Note: the PDK is modified. The flow below ran on IHP SG13G2 with a modified .lib file, in which the cells' delays, pin capacitances and power were randomly rescaled. The results are therefore not those of the original IHP SG13G2. The other PDK files (.lef, .gds, wire RC) are unchanged.

$ cat config.mk
export PLATFORM = ihp-sg13g2
export DESIGN_NAME = dll_lcrc_framer
export DESIGN_NICKNAME = d
export VERILOG_FILES = /design/src/rtl/dll_lcrc_framer.sv
export SDC_FILE = /design/constraint.sdc
export NUM_CORES = 1
export LEC_CHECK = 0
export ABC_AREA = 0
export ABC_CLOCK_PERIOD_IN_PS = 6000
export BUFFER_PORTS_ARGS = -buffer_cell sg13g2_buf_2
export CAP_MARGIN = 40
export CORE_ASPECT_RATIO = 0.6
export CORE_UTILIZATION = 65
export CTS_CLUSTER_SIZE = 5
export DETAILED_ROUTE_END_ITERATION = 16
export LIB_FILES = /design/modified/sg13g2_stdcell_typ_1p20V_25C.lib
export PLACE_DENSITY = 0.91
export SETUP_SLACK_MARGIN = 0.5
export SLEW_MARGIN = 10
export SYNTH_ARGS = -nofsm -noshare
export SYNTH_HDL_FRONTEND = slang
export SYNTH_SLANG_ARGS = --single-unit
export TNS_END_PERCENT = 30
$ cat constraint.sdc
create_clock -name clk -period 6 [get_ports clk]
set_clock_uncertainty 0.2 [all_clocks]
set_input_delay 0.6 -clock clk [delete_from_list [all_inputs] [get_ports clk]]
set_output_delay 0.6 -clock clk [all_outputs]
set_load 0.03 [all_outputs]
$ cat src/rtl/dll_lcrc_framer.sv
// DLL framer: 16-bit sequence header beat, payload passthrough, then LCRC trailer beat.
// Optional build macro LCRC_NULLIFY_EN adds in_nullify for nullified TLPs (raw CRC, no seq advance).
module dll_lcrc_framer #(
    parameter int               DATA_W   = 32,
    parameter int               SEQ_W    = 12,
    parameter logic [SEQ_W-1:0] SEQ_INIT = '0
) (
    input  logic              clk,
    input  logic              rst,
    input  logic              seq_clr,
    input  logic              in_valid,
    output logic              in_ready,
    input  logic [DATA_W-1:0] in_data,
    input  logic              in_sop,
    input  logic              in_eop,
`ifdef LCRC_NULLIFY_EN
    input  logic              in_nullify,
`endif
    output logic              out_valid,
    input  logic              out_ready,
    output logic [DATA_W-1:0] out_data,
    output logic              out_sop,
    output logic              out_eop,
    output logic [SEQ_W-1:0]  seq_o,
    output logic [1:0]        o_dbg_state
);

    // Handshake: a beat moves on a rising edge where valid && ready; a presented
    // output beat holds data/sop/eop unchanged until it is taken.
    localparam logic [31:0] CRC_POLY = 32'h04C1_1DB7;
    localparam logic [31:0] CRC_INIT = 32'hFFFF_FFFF;

    typedef enum logic [1:0] {S_IDLE, S_DATA, S_CRC} state_t;

    function automatic logic [31:0] crc_bit(input logic [31:0] c, input logic b);
        logic [31:0] s;
        s = {c[30:0], 1'b0};
        return (c[31] ^ b) ? (s ^ CRC_POLY) : s;
    endfunction

    function automatic logic [31:0] crc_hdr(input logic [15:0] d);
        logic [31:0] c;
        c = CRC_INIT;
        for (int i = 15; i >= 0; i--) c = crc_bit(c, d[i]);
        return c;
    endfunction

    function automatic logic [31:0] crc_beat(input logic [31:0] c0, input logic [DATA_W-1:0] d);
        logic [31:0] c;
        c = c0;
        for (int i = DATA_W - 1; i >= 0; i--) c = crc_bit(c, d[i]);
        return c;
    endfunction

    state_t              r_state;
    logic                r_out_valid;
    logic [DATA_W-1:0]   r_out_data;
    logic                r_out_sop;
    logic                r_out_eop;
    logic [SEQ_W-1:0]    r_seq;
    logic [31:0]         r_crc;
    logic                r_nul;
    logic                r_clr_pend;

    state_t              w_next;
    logic                w_slot_free;
    logic                w_in_ready;
    logic                w_load;
    logic [DATA_W-1:0]   w_load_data;
    logic                w_load_sop;
    logic                w_load_eop;
    logic [SEQ_W-1:0]    w_seq_next;
    logic [31:0]         w_crc_next;
    logic                w_nul_next;
    logic                w_clr_next;
    logic [15:0]         w_seq_field;
    logic                w_nul_in;
    logic [DATA_W-1:0]   w_hdr;
    logic [DATA_W-1:0]   w_trl;

`ifdef LCRC_NULLIFY_EN
    assign w_nul_in = in_nullify;
`else
    assign w_nul_in = 1'b0;
`endif

    assign w_slot_free = !r_out_valid || out_ready;
    assign w_seq_field = 16'(r_seq);

    always_comb begin
        w_next      = r_state;
        w_in_ready  = 1'b0;
        w_load      = 1'b0;
        w_load_data = '0;
        w_load_sop  = 1'b0;
        w_load_eop  = 1'b0;
        w_seq_next  = r_seq;
        w_crc_next  = r_crc;
        w_nul_next  = r_nul;
        w_clr_next  = r_clr_pend;
        w_hdr       = '0;
        w_hdr[15:0] = w_seq_field;
        w_trl       = '0;
        w_trl[31:0] = r_nul ? r_crc : ~r_crc;
        case (r_state)
            S_IDLE: begin
                if (seq_clr) w_seq_next = SEQ_INIT;
                if (in_valid && in_sop) begin
                    // The sop beat stays on the input; it is consumed in DATA.
                    if (w_slot_free) begin
                        w_load      = 1'b1;
                        w_load_data = w_hdr;
                        w_load_sop  = 1'b1;
                        w_crc_next  = crc_hdr(w_seq_field);
                        w_clr_next  = seq_clr;
                        w_nul_next  = 1'b0;
                        w_next      = S_DATA;
                    end
                end else if (in_valid) begin
                    w_in_ready = 1'b1;
                end
            end
            S_DATA: begin
                w_in_ready = w_slot_free;
                if (in_valid && w_slot_free) begin
                    w_load      = 1'b1;
                    w_load_data = in_data;
                    w_crc_next  = crc_beat(r_crc, in_data);
                    if (in_eop) begin
                        w_nul_next = w_nul_in;
                        w_next     = S_CRC;
                    end
                end
            end
            S_CRC: begin
                if (w_slot_free) begin
                    w_load      = 1'b1;
                    w_load_data = w_trl;
                    w_load_eop  = 1'b1;
                    // A clear taken with the header already set the counter; it stays put.
                    if (!r_clr_pend && !r_nul) w_seq_next = r_seq + SEQ_W'(1);
                    w_crc_next  = CRC_INIT;
                    w_clr_next  = 1'b0;
                    w_nul_next  = 1'b0;
                    w_next      = S_IDLE;
                end
            end
            default: w_next = S_IDLE;
        endcase
    end

    always_ff @(posedge clk or negedge rst) begin
        if (!rst) begin
            r_state     <= S_IDLE;
            r_out_valid <= 1'b0;
            r_out_data  <= '0;
            r_out_sop   <= 1'b0;
            r_out_eop   <= 1'b0;
            r_seq       <= SEQ_INIT;
            r_crc       <= CRC_INIT;
            r_nul       <= 1'b0;
            r_clr_pend  <= 1'b0;
        end else begin
            r_state    <= w_next;
            r_seq      <= w_seq_next;
            r_crc      <= w_crc_next;
            r_nul      <= w_nul_next;
            r_clr_pend <= w_clr_next;
            if (w_load) begin
                r_out_valid <= 1'b1;
                r_out_data  <= w_load_data;
                r_out_sop   <= w_load_sop;
                r_out_eop   <= w_load_eop;
            end else if (w_slot_free) begin
                r_out_valid <= 1'b0;
                r_out_sop   <= 1'b0;
                r_out_eop   <= 1'b0;
            end
        end
    end

    assign in_ready    = w_in_ready;
    assign out_valid   = r_out_valid;
    assign out_data    = r_out_data;
    assign out_sop     = r_out_sop;
    assign out_eop     = r_out_eop;
    assign seq_o       = r_seq;
    assign o_dbg_state = r_state;

endmodule

$ cat ihp-sg13g2_excerpts/config.mk
# Excerpt of ihp-sg13g2/config.mk
# The design's config.mk overrides what is set with ?=.
export DONT_USE_CELLS += \
sg13g2_lgcp_1 \
sg13g2_sighold \
sg13g2_slgcp_1 \
sg13g2_dfrbp_2
export IO_PLACER_V ?= Metal2
export IO_PLACER_H ?= Metal3
export MIN_ROUTING_LAYER    ?= Metal2
export MAX_ROUTING_LAYER    ?= Metal5
$ cat ihp-sg13g2_excerpts/tech.lef
# Excerpt of ihp-sg13g2/lef/sg13g2_tech.lef
LAYER Metal2
  TYPE ROUTING ;
  DIRECTION VERTICAL ;
  PITCH 0.48 ;
  WIDTH 0.20 ;
END Metal2
LAYER Metal3
  TYPE ROUTING ;
  DIRECTION HORIZONTAL ;
  PITCH 0.42 ;
  WIDTH 0.20 ;
END Metal3
LAYER Metal4
  TYPE ROUTING ;
  DIRECTION VERTICAL ;
  PITCH 0.48 ;
  WIDTH 0.20 ;
END Metal4
LAYER Metal5
  TYPE ROUTING ;
  DIRECTION HORIZONTAL ;
  PITCH 0.42 ;
  WIDTH 0.20 ;
END Metal5
# Excerpt of ihp-sg13g2/lef/sg13g2_stdcell.lef
SITE CoreSite
  CLASS CORE ;
  SIZE 0.48 BY 3.78 ;
END CoreSite
$ cat ihp-sg13g2_excerpts/setRC.tcl
# Excerpt of ihp-sg13g2/setRC.tcl
# kohm/um and pF/um, for estimates until the routed wires are extracted.
set_layer_rc -layer Metal2 -resistance 2.53519E-03 -capacitance 1.69121E-04
set_layer_rc -layer Metal3 -resistance 1.54329E-03 -capacitance 1.82832E-04
set_layer_rc -layer Metal4 -resistance 6.31424E-04 -capacitance 1.66454E-04
set_layer_rc -layer Metal5 -resistance 6.84051E-04 -capacitance 8.57431E-05
set_wire_rc -signal -resistance 2.07259E-03 -capacitance 1.73072E-04
set_wire_rc -clock -resistance 2.48603E-03 -capacitance 1.44812E-04
$ cat ihp-sg13g2_excerpts/modified/cells.lib
/* modified .lib (not the original values) */
/* An excerpt, not the whole library; the values are the modified ones that the flow read. Cells:
   for some kinds of gate, the type with the most total area after synthesis of run 1. It also
   covers part of the worst setup path after synthesis of run 1. Some of that path's arcs have their
   delay table, with only the index points near the path's slews and loads. Of an arc's conditions,
   only those that set its delay on the path are kept. Further tables are examples, with their first
   few index points only. Everything else is left out. */
/* /design/modified/sg13g2_stdcell_typ_1p20V_25C.lib (modified) */
library (sg13g2_stdcell_typ_1p20V_25C) {
  delay_model : table_lookup;
  capacitive_load_unit (1,pf);
  leakage_power_unit : "1pW";
  time_unit : "1ns";
  voltage_unit : "1V";
  nom_voltage : 1.2;
  power_lut_template (POWER_7x7ds1) {
    variable_1 : input_transition_time;
    variable_2 : total_output_net_capacitance;
  }
  lu_table_template (TIMING_DELAY_7x7ds1) {
    variable_1 : input_net_transition;
    variable_2 : total_output_net_capacitance;
  }
  power_lut_template (passive_POWER_7x1ds1) {
    variable_1 : input_transition_time;
  }
  cell (sg13g2_a21o_1) {
    area : 12.7008;
    pin (X) {
      direction : "output";
      function : "((A1*A2)+B1)";
      max_capacitance : 0.3;
      timing () {
        related_pin : "B1";
        timing_sense : positive_unate;
        timing_type : combinational;
        when : "(A1 * !A2)";
        cell_rise (TIMING_DELAY_7x7ds1) {
          index_1 ("0.0966, 0.174");
          index_2 ("0.001, 0.0234");
          values ( \
            "0.0982519, 0.174921", \
            "0.122266, 0.201572" \
          );
        }
      }
    }
    pin (A1) {
      direction : "input";
      capacitance : 0.00307087;
      rise_capacitance : 0.00306228;
      fall_capacitance : 0.00307946;
    }
    pin (A2) {
      direction : "input";
      capacitance : 0.00317229;
      rise_capacitance : 0.00322207;
      fall_capacitance : 0.00312251;
    }
    pin (B1) {
      direction : "input";
      capacitance : 0.00297374;
      rise_capacitance : 0.00304643;
      fall_capacitance : 0.00290106;
    }
  }
  cell (sg13g2_a221oi_1) {
    area : 14.5152;
    pin (Y) {
      direction : "output";
      function : "!((A1*A2)+(B1*B2)+C1)";
      max_capacitance : 0.3;
      timing () {
        related_pin : "B1";
        timing_sense : negative_unate;
        timing_type : combinational;
        when : "(A1 * !A2 * B2 * !C1)";
        cell_rise (TIMING_DELAY_7x7ds1) {
          index_1 ("0.0186, 0.0966");
          index_2 ("0.001, 0.0234");
          values ( \
            "0.107842, 0.334742", \
            "0.137979, 0.368323" \
          );
        }
      }
    }
    pin (A1) {
      direction : "input";
      capacitance : 0.0033522;
      rise_capacitance : 0.00332361;
      fall_capacitance : 0.00338079;
    }
    pin (A2) {
      direction : "input";
      capacitance : 0.00339279;
      rise_capacitance : 0.00344736;
      fall_capacitance : 0.00333823;
    }
    pin (B1) {
      direction : "input";
      capacitance : 0.00330472;
      rise_capacitance : 0.00329532;
      fall_capacitance : 0.00331412;
    }
    pin (B2) {
      direction : "input";
      capacitance : 0.00341327;
      rise_capacitance : 0.00348633;
      fall_capacitance : 0.00334021;
    }
    pin (C1) {
      direction : "input";
      capacitance : 0.00322717;
      rise_capacitance : 0.00331471;
      fall_capacitance : 0.00313963;
    }
  }
  cell (sg13g2_a22oi_1) {
    area : 10.8486;
    cell_leakage_power : 188.856;
    pin (Y) {
      direction : "output";
      function : "!((A1*A2)+(B1*B2))";
      max_capacitance : 0.3;
      internal_power () {
        related_pin : "B2";
        rise_power (POWER_7x7ds1) {
          index_1 ("0.0186, 0.0966, 0.174");
          index_2 ("0.001, 0.0234");
          values ( \
            "0.00230992, 0.00252804", \
            "0.00207353, 0.00232619", \
            "0.00212031, 0.00230887" \
          );
        }
      }
    }
    pin (A1) {
      direction : "input";
      capacitance : 0.00350708;
      rise_capacitance : 0.00348104;
      fall_capacitance : 0.00353311;
    }
    pin (A2) {
      direction : "input";
      capacitance : 0.00349813;
      rise_capacitance : 0.00355618;
      fall_capacitance : 0.00344009;
    }
    pin (B1) {
      direction : "input";
      capacitance : 0.00343279;
      rise_capacitance : 0.00358781;
      fall_capacitance : 0.00327779;
    }
    pin (B2) {
      direction : "input";
      capacitance : 0.00340739;
      rise_capacitance : 0.00347903;
      fall_capacitance : 0.00333576;
    }
  }
  cell (sg13g2_and2_1) {
    area : 9.072;
    cell_leakage_power : 176.141;
    pin (X) {
      direction : "output";
      function : "(A*B)";
      max_capacitance : 0.3;
      timing () {
        related_pin : "A";
        timing_sense : positive_unate;
        timing_type : combinational;
        cell_rise (TIMING_DELAY_7x7ds1) {
          index_1 ("0.0186, 0.0966");
          index_2 ("0.001, 0.0234, 0.039");
          values ( \
            "0.0689494, 0.140485, 0.185936", \
            "0.102427, 0.174975, 0.220347" \
          );
        }
      }
    }
    pin (A) {
      direction : "input";
      capacitance : 0.00325448;
      rise_capacitance : 0.00325679;
      fall_capacitance : 0.00325215;
    }
    pin (B) {
      direction : "input";
      capacitance : 0.00324623;
      rise_capacitance : 0.00331456;
      fall_capacitance : 0.00317791;
    }
  }
  cell (sg13g2_buf_1) {
    area : 7.2576;
    cell_leakage_power : 82.7377;
    pin (X) {
      direction : "output";
      function : "A";
      max_capacitance : 0.3;
      timing () {
        related_pin : "A";
        timing_sense : positive_unate;
        timing_type : combinational;
        cell_rise (TIMING_DELAY_7x7ds1) {
          index_1 ("0.0186, 0.0966");
          index_2 ("0.001, 0.0234");
          values ( \
            "0.05318, 0.123387", \
            "0.0887825, 0.159674" \
          );
        }
      }
    }
    pin (A) {
      direction : "input";
      capacitance : 0.00235393;
      rise_capacitance : 0.00238444;
      fall_capacitance : 0.00232341;
    }
  }
  cell (sg13g2_dfrbpq_1) {
    area : 48.9888;
    cell_leakage_power : 372.677;
    pin (Q) {
      direction : "output";
      function : "IQ";
      max_capacitance : 0.3;
      timing () {
        related_pin : "CLK";
        timing_sense : non_unate;
        timing_type : rising_edge;
        cell_rise (TIMING_DELAY_7x7ds1) {
          index_1 ("0.0186, 0.0966");
          index_2 ("0.001, 0.0234");
          values ( \
            "0.173506, 0.245927", \
            "0.21521, 0.288269" \
          );
        }
      }
    }
    pin (CLK) {
      direction : "input";
      capacitance : 0.00290816;
      rise_capacitance : 0.00311782;
      fall_capacitance : 0.00266357;
      internal_power () {
        rise_power (passive_POWER_7x1ds1) {
          index_1 ("0.0186, 0.0966, 0.174");
          values ( \
            "0.00961072, 0.00927463, 0.0092976" \
          );
        }
      }
    }
    pin (D) {
      direction : "input";
      capacitance : 0.0014906;
      rise_capacitance : 0.00148001;
      fall_capacitance : 0.00150121;
    }
    pin (RESET_B) {
      direction : "input";
      capacitance : 0.00534099;
      rise_capacitance : 0.00535142;
      fall_capacitance : 0.0053323;
    }
    ff (IQ,IQN) {
      clear : "RESET_B'";
      clocked_on : "CLK";
      next_state : "D";
    }
  }
  cell (sg13g2_inv_1) {
    area : 5.4432;
    cell_leakage_power : 64.2633;
    pin (Y) {
      direction : "output";
      function : "!(A)";
      max_capacitance : 0.3;
      timing () {
        related_pin : "A";
        timing_sense : negative_unate;
        timing_type : combinational;
        cell_rise (TIMING_DELAY_7x7ds1) {
          index_1 ("0.0186, 0.0966, 0.174");
          index_2 ("0.001, 0.0234");
          values ( \
            "0.027968, 0.11546", \
            "0.0541734, 0.173235", \
            "0.0672646, 0.219001" \
          );
        }
      }
    }
    pin (A) {
      direction : "input";
      capacitance : 0.00298215;
      rise_capacitance : 0.00303597;
      fall_capacitance : 0.00292834;
    }
  }
  cell (sg13g2_mux2_1) {
    area : 18.144;
    cell_leakage_power : 243.876;
    pin (X) {
      direction : "output";
      function : "(!S*A0)+(S*A1)";
      max_capacitance : 0.3;
      timing () {
        related_pin : "A0";
        timing_sense : positive_unate;
        timing_type : combinational;
        cell_rise (TIMING_DELAY_7x7ds1) {
          index_1 ("0.0186, 0.0966, 0.174");
          index_2 ("0.001, 0.0234, 0.039");
          values ( \
            "0.0723191, 0.136964, 0.177597", \
            "0.104828, 0.169777, 0.210499", \
            "0.12695, 0.192716, 0.233569" \
          );
        }
      }
    }
    pin (A0) {
      direction : "input";
      capacitance : 0.00322544;
      rise_capacitance : 0.00327469;
      fall_capacitance : 0.00317617;
    }
    pin (A1) {
      direction : "input";
      capacitance : 0.00334615;
      rise_capacitance : 0.0033952;
      fall_capacitance : 0.00329709;
    }
    pin (S) {
      direction : "input";
      capacitance : 0.00585836;
      rise_capacitance : 0.00591204;
      fall_capacitance : 0.00580467;
    }
  }
  cell (sg13g2_nand2_1) {
    area : 7.2576;
    cell_leakage_power : 98.3072;
    pin (Y) {
      direction : "output";
      function : "!(A*B)";
      max_capacitance : 0.3;
      timing () {
        related_pin : "A";
        timing_sense : negative_unate;
        timing_type : combinational;
        cell_rise (TIMING_DELAY_7x7ds1) {
          index_1 ("0.0186, 0.0966, 0.174");
          index_2 ("0.001, 0.0234");
          values ( \
            "0.0268072, 0.102495", \
            "0.0515726, 0.152825", \
            "0.0639316, 0.192703" \
          );
        }
      }
    }
    pin (A) {
      direction : "input";
      capacitance : 0.00386715;
      rise_capacitance : 0.00392304;
      fall_capacitance : 0.00381125;
    }
    pin (B) {
      direction : "input";
      capacitance : 0.00399068;
      rise_capacitance : 0.00414868;
      fall_capacitance : 0.00383267;
    }
  }
  cell (sg13g2_nor2_1) {
    area : 7.2576;
    cell_leakage_power : 82.0943;
    pin (Y) {
      direction : "output";
      function : "!(A+B)";
      max_capacitance : 0.3;
      timing () {
        related_pin : "A";
        timing_sense : negative_unate;
        timing_type : combinational;
        cell_rise (TIMING_DELAY_7x7ds1) {
          index_1 ("0.0186, 0.0966, 0.174");
          index_2 ("0.001, 0.0234, 0.039");
          values ( \
            "0.0348168, 0.143521, 0.218038", \
            "0.0544568, 0.169353, 0.24412", \
            "0.0651284, 0.191893, 0.267614" \
          );
        }
      }
    }
    pin (A) {
      direction : "input";
      capacitance : 0.00410492;
      rise_capacitance : 0.00406644;
      fall_capacitance : 0.00414339;
    }
    pin (B) {
      direction : "input";
      capacitance : 0.00394073;
      rise_capacitance : 0.00404024;
      fall_capacitance : 0.00384121;
    }
  }
  cell (sg13g2_o21ai_1) {
    area : 9.072;
    cell_leakage_power : 153.234;
    pin (Y) {
      direction : "output";
      function : "!((A1+A2)*B1)";
      max_capacitance : 0.3;
      timing () {
        related_pin : "A1";
        timing_sense : negative_unate;
        timing_type : combinational;
        cell_rise (TIMING_DELAY_7x7ds1) {
          index_1 ("0.0186, 0.0966, 0.174");
          index_2 ("0.001, 0.0234, 0.039");
          values ( \
            "0.0735256, 0.24599, 0.364082", \
            "0.104883, 0.281635, 0.400039", \
            "0.125272, 0.312142, 0.430979" \
          );
        }
      }
    }
    pin (A1) {
      direction : "input";
      capacitance : 0.00340527;
      rise_capacitance : 0.00349882;
      fall_capacitance : 0.00331171;
    }
    pin (A2) {
      direction : "input";
      capacitance : 0.00337401;
      rise_capacitance : 0.00356282;
      fall_capacitance : 0.0031852;
    }
    pin (B1) {
      direction : "input";
      capacitance : 0.00324173;
      rise_capacitance : 0.00333262;
      fall_capacitance : 0.00315084;
    }
  }
  cell (sg13g2_or2_1) {
    area : 9.072;
    cell_leakage_power : 155.108;
    pin (X) {
      direction : "output";
      function : "(A+B)";
      max_capacitance : 0.3;
      timing () {
        related_pin : "A";
        timing_sense : positive_unate;
        timing_type : combinational;
        cell_rise (TIMING_DELAY_7x7ds1) {
          index_1 ("0.0186, 0.0966, 0.174");
          index_2 ("0.001, 0.0234, 0.039");
          values ( \
            "0.079477, 0.172501, 0.233741", \
            "0.131878, 0.225639, 0.286955", \
            "0.165671, 0.260658, 0.321916" \
          );
        }
      }
    }
    pin (A) {
      direction : "input";
      capacitance : 0.00325875;
      rise_capacitance : 0.00324628;
      fall_capacitance : 0.00327121;
    }
    pin (B) {
      direction : "input";
      capacitance : 0.0030322;
      rise_capacitance : 0.00310063;
      fall_capacitance : 0.00296376;
    }
  }
  cell (sg13g2_xnor2_1) {
    area : 14.5152;
    cell_leakage_power : 171.395;
    pin (Y) {
      direction : "output";
      function : "!(A^B)";
      max_capacitance : 0.3;
      timing () {
        related_pin : "A";
        timing_sense : non_unate;
        timing_type : combinational;
        cell_rise (TIMING_DELAY_7x7ds1) {
          index_1 ("0.174, 0.3294");
          index_2 ("0.001, 0.0234, 0.039, 0.0648");
          values ( \
            "0.0861711, 0.214339, 0.293575, 0.423132", \
            "0.106036, 0.257095, 0.341421, 0.473527" \
          );
        }
        cell_fall (TIMING_DELAY_7x7ds1) {
          index_1 ("0.174, 0.3294, 0.6408");
          index_2 ("0.001, 0.0234, 0.039");
          values ( \
            "0.0834694, 0.184794, 0.243795", \
            "0.106038, 0.230701, 0.296452", \
            "0.135404, 0.302738, 0.382886" \
          );
        }
      }
      timing () {
        related_pin : "B";
        timing_sense : non_unate;
        timing_type : combinational;
        cell_rise (TIMING_DELAY_7x7ds1) {
          index_1 ("0.0186, 0.0966, 0.174, 0.3294");
          index_2 ("0.001, 0.0234, 0.039");
          values ( \
            "0.0410118, 0.156783, 0.235103", \
            "0.065632, 0.188114, 0.266686", \
            "0.0810728, 0.217932, 0.297348", \
            "0.101971, 0.270133, 0.356879" \
          );
        }
      }
      internal_power () {
        related_pin : "B";
        rise_power (POWER_7x7ds1) {
          index_1 ("0.0186, 0.0966");
          index_2 ("0.001, 0.0234");
          values ( \
            "0.00684101, 0.00681258", \
            "0.00655102, 0.0066866" \
          );
        }
      }
    }
    pin (A) {
      direction : "input";
      capacitance : 0.00674615;
      rise_capacitance : 0.00678598;
      fall_capacitance : 0.00670632;
    }
    pin (B) {
      direction : "input";
      capacitance : 0.00610597;
      rise_capacitance : 0.00613153;
      fall_capacitance : 0.00608041;
    }
  }
  cell (sg13g2_xor2_1) {
    area : 14.5152;
    pin (X) {
      direction : "output";
      function : "(A^B)";
      max_capacitance : 0.3;
      timing () {
        related_pin : "A";
        timing_sense : positive_unate;
        timing_type : combinational;
        when : "!B";
        cell_rise (TIMING_DELAY_7x7ds1) {
          index_1 ("0.174, 0.3294");
          index_2 ("0.0234, 0.039");
          values ( \
            "0.231513, 0.310245", \
            "0.262828, 0.341358" \
          );
        }
      }
    }
    pin (A) {
      direction : "input";
      capacitance : 0.00689432;
      rise_capacitance : 0.00697638;
      fall_capacitance : 0.00681226;
    }
    pin (B) {
      direction : "input";
      capacitance : 0.00616273;
      rise_capacitance : 0.00626012;
      fall_capacitance : 0.00606534;
    }
  }
}
# results with the modified .lib
[Use of the excerpt's cells after synthesis of run 1]
Instances and area
  xnor2_1: count 298, area 4325.5 sq um
  dfrbpq_1: count 82, area 4017.1 sq um
  xor2_1: count 77, area 1117.7 sq um
  a22oi_1: count 43, area 466.5 sq um
  o21ai_1: count 38, area 344.7 sq um
  buf_1: count 41, area 297.6 sq um
  nor2_1: count 41, area 297.6 sq um
  a221oi_1: count 20, area 290.3 sq um
  inv_1: count 28, area 152.4 sq um
  a21o_1: count 10, area 127.0 sq um
  and2_1: count 14, area 127.0 sq um
  nand2_1: count 17, area 123.4 sq um
  mux2_1: count 1, area 18.1 sq um
  or2_1: count 2, area 18.1 sq um
  other types (16): count 60, area 607.8 sq um
  total: count 772, area 12330.9 sq um

[Cell delays on the worst setup path before layout of run 1]
No wires, ideal clock.
Launch
  path kind: input to register
  arrival at the input port: 0.6000 ns
Arc by arc
  xnor2_1: arc B -> Y, edges fall -> rise, slew at the input 0.0000 ns, output load 0.0334 pF, cell delay 0.1995 ns, output arrival 0.7995 ns
  xnor2_1: arc A -> Y, edges rise -> rise, slew at the input 0.2614 ns, output load 0.0267 pF, cell delay 0.2556 ns, output arrival 1.0551 ns
  xor2_1: arc A -> X, edges rise -> rise, slew at the input 0.2290 ns, output load 0.0260 pF, cell delay 0.2555 ns, output arrival 1.3107 ns
  xnor2_1: arc A -> Y, edges rise -> rise, slew at the input 0.2192 ns, output load 0.0190 pF, cell delay 0.2006 ns, output arrival 1.5112 ns
  xnor2_1: arc B -> Y, edges rise -> rise, slew at the input 0.1734 ns, output load 0.0206 pF, cell delay 0.2003 ns, output arrival 1.7115 ns
  xnor2_1: arc A -> Y, edges rise -> rise, slew at the input 0.1905 ns, output load 0.0252 pF, cell delay 0.2280 ns, output arrival 1.9395 ns
  xnor2_1: arc A -> Y, edges rise -> rise, slew at the input 0.2110 ns, output load 0.0268 pF, cell delay 0.2421 ns, output arrival 2.1816 ns
  xnor2_1: arc A -> Y, edges rise -> rise, slew at the input 0.2242 ns, output load 0.0190 pF, cell delay 0.2018 ns, output arrival 2.3834 ns
  xnor2_1: arc B -> Y, edges rise -> rise, slew at the input 0.1740 ns, output load 0.0198 pF, cell delay 0.1961 ns, output arrival 2.5795 ns
  xnor2_1: arc A -> Y, edges rise -> fall, slew at the input 0.1794 ns, output load 0.0033 pF, cell delay 0.0948 ns, output arrival 2.6744 ns
  a221oi_1: arc B1 -> Y, edges fall -> rise, slew at the input 0.0486 ns, output load 0.0030 pF, cell delay 0.1403 ns, output arrival 2.8146 ns
  a21o_1: arc B1 -> X, edges rise -> rise, slew at the input 0.1229 ns, output load 0.0015 pF, cell delay 0.1081 ns, output arrival 2.9227 ns
End of the path
  arrival time: 2.9227 ns
  data required time: 5.6690 ns
  path slack: 2.7463 ns

# results with the modified .lib
==> results.cfg, run 1 <==
[setup_path]
cp_max_fo = 7
worstSetupStartpointType = input port
slowest_stage = xnor2_1
cp-end-kind = register
arrival_ns = 3.82
cp_cell_sequence = buf_2 > xnor2_1 > xnor2_1 > xnor2_1 > xnor2_1 > xnor2_1 > xnor2_1 > xnor2_1 > xnor2_1 > xnor2_1 > xnor2_1 > a221oi_1 > a21o_1
cpMostUsedCell = xnor2_1
max_stage_delay_ns = 0.38
timing_worst_setup_path_type = input port to register
required_ns = 5.98

[clock_network]
clock_path_buffers = 2
cts_tree = done
clk_latency_ns = 0.33
post-cts-setup-buffer-count = 0
cts_resized = 0
h-tree-depth = 4
ctsHoldBuffers = 0
cts_sinks = 82
cts_root_buf = buf_8
path_clk_slew_ns = 0.03
cts-buffers-inserted = 17

[synth]
synth_fp_nets = 811
synth_area_leaders = xnor2_1 (35%), dfrbpq_1 (33%), xor2_1 (9.1%), a22oi_1 (3.8%), o21ai_1 (2.8%)
synth-seq-cells = 82
yosysWarningCount = 1
syn_avg_cell_area_um2 = 16.0
yosys.area.top_type = xnor2_1
synth_top_area_share_pct = 35.1
ys_seq_area_share_pct = 32.6
synth_cell_types = 30
synth_area_um2 = 12300
syn_inst = 772

[global_routing]
grtUsagemetal2_pct = 31.3
grt_use_total_pct = 14.4
grt_pass1_wl_mm = 48.1
use_metal4_pct = 0.556
grtUsagemetal3_pct = 25.9
antenna_found_initial = 0
grt_max_degree = 17
grt_busiest_layer = Metal2
grt_pass1_vias = 6215
gr-total-overflow = 0

[timing]
drv_fanout = 1
max_freq_ghz = 0.261
setup_violations = 0
slew_headroom_pct = 72.2
fin_setup_tns_ns = 0
fin_crit_ns = 3.84
fin_hold_ws_ns = 0.129
final.period_utilization_pct = 63.9
worst_pin_slew_ns = 0.698
finalHoldViolCount = 0
drv_slew = 0
rsz0062_at_grt = false

[layout]
area_growth_pct = 13.4
num-fill-cells = 682
drive_gt1_share_pct = 12.1
final_nets = 927
diodes = 0
finalNonFillerCells = 900

[status]
violations = max-fanout violations
run_status = finished, violations left

[route]
antenna_left = 0
drc = 0
first_pass_iters = 5
viasPerCell = 6.88
drt_iter0_markers = 677
route.vias.total = 6190
routedWlPerCell_um = 36.4
drt-total-wl_mm = 32.7

[min_path]
hp-class = register to register

[die]
io-pin-count = 89
die_w_um = 213
core_um2 = 18100
nWellTaps = 0
die_h_um = 142
start_util_pct = 68.2
fp-row-count = 27
dieArea_um2 = 30200

[place]
dpl.cell_count = 869
io_buffers = 88
gp_congestion = 0.589
place_hpwl_mm = 25.6

[flow_run]
cap_violations = 0
==> metal layers <==
layer   wire, um  vias to the layer above
Metal2     13900                     2983
Metal4      1780                       26
Metal5       426                        -
Metal1         -                     2834
Metal3     16600                      347
==> cells in the mapped netlist (all sizes together) <==
master and number:
a21o 10, a21oi 23, a221oi 20, a22oi 43
and2 14, and4 1, buf 47, dfrbpq 82
inv 28, mux2 1, nand2 17, nand2b 4
nand3 10, nand3b 1, nand4 5, nor2 43
nor2b 4, nor3 2, nor4 1, o21ai 38
or2 2, or3 1, xnor2 298, xor2 77
==> worst max-delay path, delay by kind of cell <==
kind / cells / cell delay, ns
xor+xnor: 10 / 2.79
buf+inv: 1 / 0.08
compound gates: 2 / 0.32
==> cell families after synthesis <==
group,count (synthesis),share of synthesized area [%]
xor+xnor,375,44.1
compound gates,134,11.7
simple gates,105,7.18
flops,82,32.6
buf+inv,75,4.30
mux,1,0.147
==> registers in the layout, indices dropped and copies added (netlist names) <==
register     count
seq_o           12
out_eop          1
o_dbg_state      2
out_data        32
r_crc           32
out_sop          1
out_valid        1
r_clr_pend       1
==> through the flow <==
stage / cell area, um^2 / setup WS [ns] / utilization (%)
2_1_floorplan: 12300 / 2.75 / -
3_3_place_gp: 13200 / 2.24 / 72.8
3_5_place_dp: 13200 / 1.97 / 72.8
4_1_cts: 14000 / 2.23 / 77.4
5_1_grt: 14000 / 1.85 / 77.4
6_report: 14000 / 2.16 / 77.4
==> path summary, 6_finish.rpt <==
check	slack [ns]	end	start	cells past startpoint
max	2.16	r_crc[11]$_DFFE_PN1P_	in_data[28]	13
min	0.13	out_data[10]$_DFFE_PN0P_	out_data[10]$_DFFE_PN0P_	2
max reg2reg	2.24	r_crc[11]$_DFFE_PN1P_	r_crc[28]$_DFFE_PN1P_	12
min reg2reg	0.13	out_data[10]$_DFFE_PN0P_	out_data[10]$_DFFE_PN0P_	2
max in group asynchronous	4.12	r_crc[12]$_DFFE_PN1P_	rst	5
min in group asynchronous	0.60	out_data[7]$_DFFE_PN0P_	rst	2
==> area by class of cell <==
type / instances / area, um^2 / area share, %
Clock buffer: 17 / 749 / 5.36
Clock inverter: 14 / 76.2 / 0.545
Inverter: 28 / 152 / 1.09
Multi-Input combinational cell: 615 / 7790 / 55.7
Sequential cell: 82 / 4020 / 28.7
Timing Repair Buffer: 144 / 1200 / 8.61
==> placed cells by master (no fill, tap or decap), types with 3 or more instances in the layout <==
master and count:
xnor2_1 298, buf_2 88, dfrbpq_1 82, xor2_1 77, buf_1 56, a22oi_1 43, inv_1 42, nor2_1 41
o21ai_1 38, a21oi_1 23, a221oi_1 20, nand2_1 17, buf_16 16, and2_1 14, nand3_1 10, a21o_1 10
nand4_1 5, nand2b_1 4, nor2b_1 3
Power of run 1 is not shown: default switching activity piles up to over one toggle a cycle in this logic, so the estimate is an artifact.
==> run 2: changes to the inputs <==
ABC_CLOCK_PERIOD_IN_PS = 3100   (was 6000)
CORE_UTILIZATION = 55   (was 65)
PLACE_DENSITY = 0.82   (was 0.91)
clock period = 3.1 ns   (was 6 ns; I/O delays follow)
# results with the modified .lib
==> run 2 against run 1 <==
The run still ends with max-fanout violations unresolved. Worst setup slack got worse by 1.9 ns. Utilization down 8.1 points. Flip-flop and latch count did not move. Critical endpoint is now r_crc[9]$_DFFE_PN1P_.
==> results.cfg, run 2 (synthesis gave the netlist of run 1 again) <==
[status]
run_status = finished, violations left
violations = max-fanout violations

[global_routing]
grt_use_total_pct = 13.2
grt_max_degree = 17
grt_pass1_vias = 6733
gr-total-overflow = 0
antenna_found_initial = 0
grt_pass1_wl_mm = 49.9

[route]
routedWlPerCell_um = 33.5
drc = 0
viasPerCell = 6.53
first_pass_iters = 5
route.vias.total = 6776
antenna_left = 0
wl_metal2_mm = 13.7
dr.max_layer_used = Metal5
drt_iter0_markers = 676
wl_metal3_mm = 17.7
wl_metal4_mm = 2.31
drt-total-wl_mm = 34.8

[clock_network]
clock_path_buffers = 2
ctsHoldBuffers = 0
h-tree-depth = 4
cts_root_buf = buf_8
cts_tree = done
path_clk_slew_ns = 0.03
cts-buffers-inserted = 17
clk_latency_ns = 0.33
cts_sinks = 82

[die]
die_w_um = 228
start_util_pct = 56.4
nWellTaps = 0
die_h_um = 151
fp-row-count = 30
io-pin-count = 89
core_um2 = 21900
dieArea_um2 = 34500

[timing]
drv_fanout = 1
max_freq_ghz = 0.357
finalHoldViolCount = 0
worst_pin_slew_ns = 0.366
rsz0062_at_grt = true
drv_slew = 0
fin_crit_ns = 2.80
fin_setup_tns_ns = 0
setup_violations = 0
slew_headroom_pct = 85.4
final.period_utilization_pct = 90.4

[layout]
regArea_um2 = 4020
final_common_cell = xnor2_1
final_cell_mix = xnor2_1 (298), buf_1 (157), buf_2 (117), dfrbpq_1 (79), xor2_1 (77)
final_nets = 1064
num-fill-cells = 958
diodes = 0
area_growth_pct = 22.9
multi_input_area_um2 = 7790
final_cell_area_um2 = 15200
drive_gt1_share_pct = 14.3

[setup_path]
cp-end-kind = register
cp_max_fo = 4
cp-startpoint = r_crc[20]$_DFFE_PN1P_
rr_startpoint = r_crc[20]$_DFFE_PN1P_
timing_worst_setup_path_type = register to register
arrival_ns = 2.77
worstSetupStartpointType = register
required_ns = 3.07

[min_path]
worstHoldStart = seq_clr
hp-class = input port to register

[flow_run]
cap_violations = 0

[place]
gp_congestion = 0.570
io_buffers = 88
place_hpwl_mm = 26.2
placed_area_um2 = 13600
-- run 2: critical path, stage by stage, from the launching register on --
cell      delay (ns)
dfrbpq_1        0.25
xnor2_1         0.19
xnor2_1         0.16
xor2_1          0.22
xnor2_1         0.13
xnor2_1         0.14
buf_1           0.13
xnor2_1         0.15
xnor2_1         0.15
buf_1           0.21
xor2_1          0.22
buf_2           0.14
xnor2_1         0.12
xor2_1          0.09
o21ai_1         0.12
-- run 2: what timing repair did --
item	CTS	global route
gates resized for setup	16	12
setup buffers	55	28
cloned	0	0
setup endpoints to repair	32	31
pin swaps	45	33
-- run 2: layout make-up --
class	count	area share [%]
Multi-Input combinational cell	615	51.4
Sequential cell	82	26.5
Timing Repair Buffer	281	15.6
Clock buffer	17	4.95
Inverter	28	1.01
Clock inverter	14	0.503
-- run 2: worst paths after layout --
path,to,slack [ns],cells after the start
max,r_crc[9]$_DFFE_PN1P_,0.30,14
min,r_clr_pend$_DFFE_PN0P_,0.01,3
max reg2reg,r_crc[9]$_DFFE_PN1P_,0.30,14
min reg2reg,out_data[9]$_DFFE_PN0P_,0.13,2
max in group asynchronous,out_data[16]$_DFFE_PN0P_,1.81,4
min in group asynchronous,out_sop$_DFFE_PN0P_,0.09,1
-- run 2: per-stage QoR --
stage	cells	util, %	hold slack (ns)	setup WS [ns]
final	1037	69.2	0.0132	0.298
after floorplan	772	-	0.126	0.149
after global placement	923	61.9	0.116	0.0231
after detailed placement	923	61.9	0.117	-0.0212
after global routing	1037	69.2	0.00285	0.227
after CTS	1009	68.1	0.000810	0.492
-- run 2: per-layer routing --
metal / GRT usage, % / vias up
Metal5: 1.01 / -
Metal4: 0.290 / 59
Metal3: 24.6 / 464
Metal2: 26.7 / 3146
Metal1: - / 3107
Power of run 2 is left out for the same reason.
==> run 3: changes to the inputs <==
RECOVER_POWER = 50   (was unset)
# results with the modified .lib
==> run 3 against run 2 <==
The flow still finishes with violations (max-fanout violations). Flip-flop and latch count stayed put. Non-clock buffer count unchanged. Final area fell by 0.41%. Maximum frequency shrank 0.29%. Global-route usage did not move. Worst setup slack worse by 0.0082 ns. Register-to-register slack about the same. Routed wire length fell by 0.23%. Critical path type unchanged. Highest routed layer unchanged.
==> results.cfg, run 3 (synthesis gave the netlist of run 1 again) <==
[status]
run_status = finished, violations left
violations = max-fanout violations

[die]
core_um2 = 21900
fp-row-count = 30
die_h_um = 151
die_w_um = 228
dieArea_um2 = 34500
start_util_pct = 56.4
nWellTaps = 0
io-pin-count = 89

[timing]
drv_slew = 0
worst_pin_slew_ns = 0.377
drv_fanout = 1
finalHoldViolCount = 0
slew_headroom_pct = 85.0
fin_crit_ns = 2.81
final.period_utilization_pct = 90.6
setup_violations = 0
rsz0062_at_grt = true
max_freq_ghz = 0.356

[setup_path]
cp_max_fo = 4
timing_worst_setup_path_type = register to register
cpMostUsedCell = xnor2_1
rrSetupSlack_ns = 0.29
cp-end-kind = register
max_stage_delay_ns = 0.27
cp_cell_sequence = xnor2_1 > buf_2 > xnor2_1 > xnor2_1 > buf_1 > xnor2_1 > xnor2_1 > xnor2_1 > buf_1 > xor2_1 > buf_2 > xnor2_1 > xor2_1 > o21ai_1
arrival_ns = 2.78
required_ns = 3.07
worstSetupStartpointType = register
slowest_stage = dfrbpq_1

[flow_run]
cap_violations = 0

[global_routing]
antenna_found_initial = 0
grt_pass1_vias = 6733
gr-total-overflow = 0
grt_pass1_wl_mm = 49.9
grt_max_degree = 17
grt_use_total_pct = 13.2

[route]
drt-total-wl_mm = 34.7
wl_metal2_mm = 13.9
wl_metal4_mm = 2.10
drc = 0
first_pass_iters = 5
wl_metal3_mm = 17.8
drt_iter0_markers = 721
route.vias.total = 6693
antenna_left = 0
routedWlPerCell_um = 33.5
viasPerCell = 6.45

[clock_network]
clock_path_buffers = 2
cts-buffers-inserted = 17
ctsHoldBuffers = 0
cts_sinks = 82
cts_root_buf = buf_8
h-tree-depth = 4
path_clk_slew_ns = 0.03
clk_latency_ns = 0.33
cts_tree = done

[layout]
final_cell_area_um2 = 15100
regArea_um2 = 4020
drive_gt1_share_pct = 11.0
multi_input_area_um2 = 7790
diodes = 0
final_cell_mix = xnor2_1 (298), buf_1 (191), buf_2 (83), dfrbpq_1 (79), xor2_1 (77)
num-fill-cells = 975
area_growth_pct = 22.4
finalNonFillerCells = 1037
final_common_cell = xnor2_1
final_nets = 1064

[min_path]
hp-class = input port to register

[place]
io_buffers = 88
place_hpwl_mm = 26.2
dpl.cell_count = 923
placed_area_um2 = 13600
gp_congestion = 0.570
run 3: cell types whose count changed in the layout (fill, tap and decap cells not counted):
cell	change
buf_2	-34
buf_1	+34
run 3: routing by layer:
metal / part of all wire, % / vias up / global-route usage [%]
Metal5: 2.5 / - / 1.01
Metal2: 40 / 3123 / 26.7
Metal4: 6.1 / 36 / 0.290
Metal3: 51 / 429 / 24.6
Metal1: - / 3105 / -
run 3: area by class of cell:
| cell class | count | area share [%] |
|---|---|---|
| Multi-Input combinational cell | 615 | 51.6 |
| Timing Repair Buffer | 281 | 15.3 |
| Inverter | 28 | 1.01 |
| Sequential cell | 82 | 26.7 |
| Clock buffer | 17 | 4.97 |
| Clock inverter | 14 | 0.505 |
run 3: through the flow:
step	hold slack, ns	utilization, %	TNS (ns)	worst slack [ns]
6_report	0.0173	69.0	0	0.290
3_5_place_dp	0.117	61.9	-0.0212	-0.0212
2_1_floorplan	0.126	-	0	0.149
5_1_grt	0.00285	69.0	0	0.227
3_3_place_gp	0.116	61.9	0	0.0231
4_1_cts	0.000810	68.1	0	0.492
run 3: worst max-delay path: cells and delay by family, from the launching register on:
family | cells | cell delay [ns]
AOI/OAI and AO/OA | 1 | 0.12
xor gates and xnor gates | 9 | 1.38
buffers and inverters | 4 | 0.71
DFF | 1 | 0.27
run 3: final timing paths:
kind,startpoint,end,depth (start not counted)
max,r_crc[24]$_DFFE_PN1P_,r_crc[9]$_DFFE_PN1P_,14
min,seq_clr,r_clr_pend$_DFFE_PN0P_,3
max reg2reg,r_crc[24]$_DFFE_PN1P_,r_crc[9]$_DFFE_PN1P_,14
min reg2reg,out_data[9]$_DFFE_PN0P_,out_data[9]$_DFFE_PN0P_,2
max in group asynchronous,rst,out_data[19]$_DFFE_PN0P_,4
min in group asynchronous,rst,out_sop$_DFFE_PN0P_,1
run 3: repair_timing:
item / in CTS / in global routing
endpoints found under the setup margin: 32 / 31
pin swaps: 45 / 33
setup buffers: 55 / 28
resized for setup: 16 / 12
Power of run 3 is left out for the same reason.
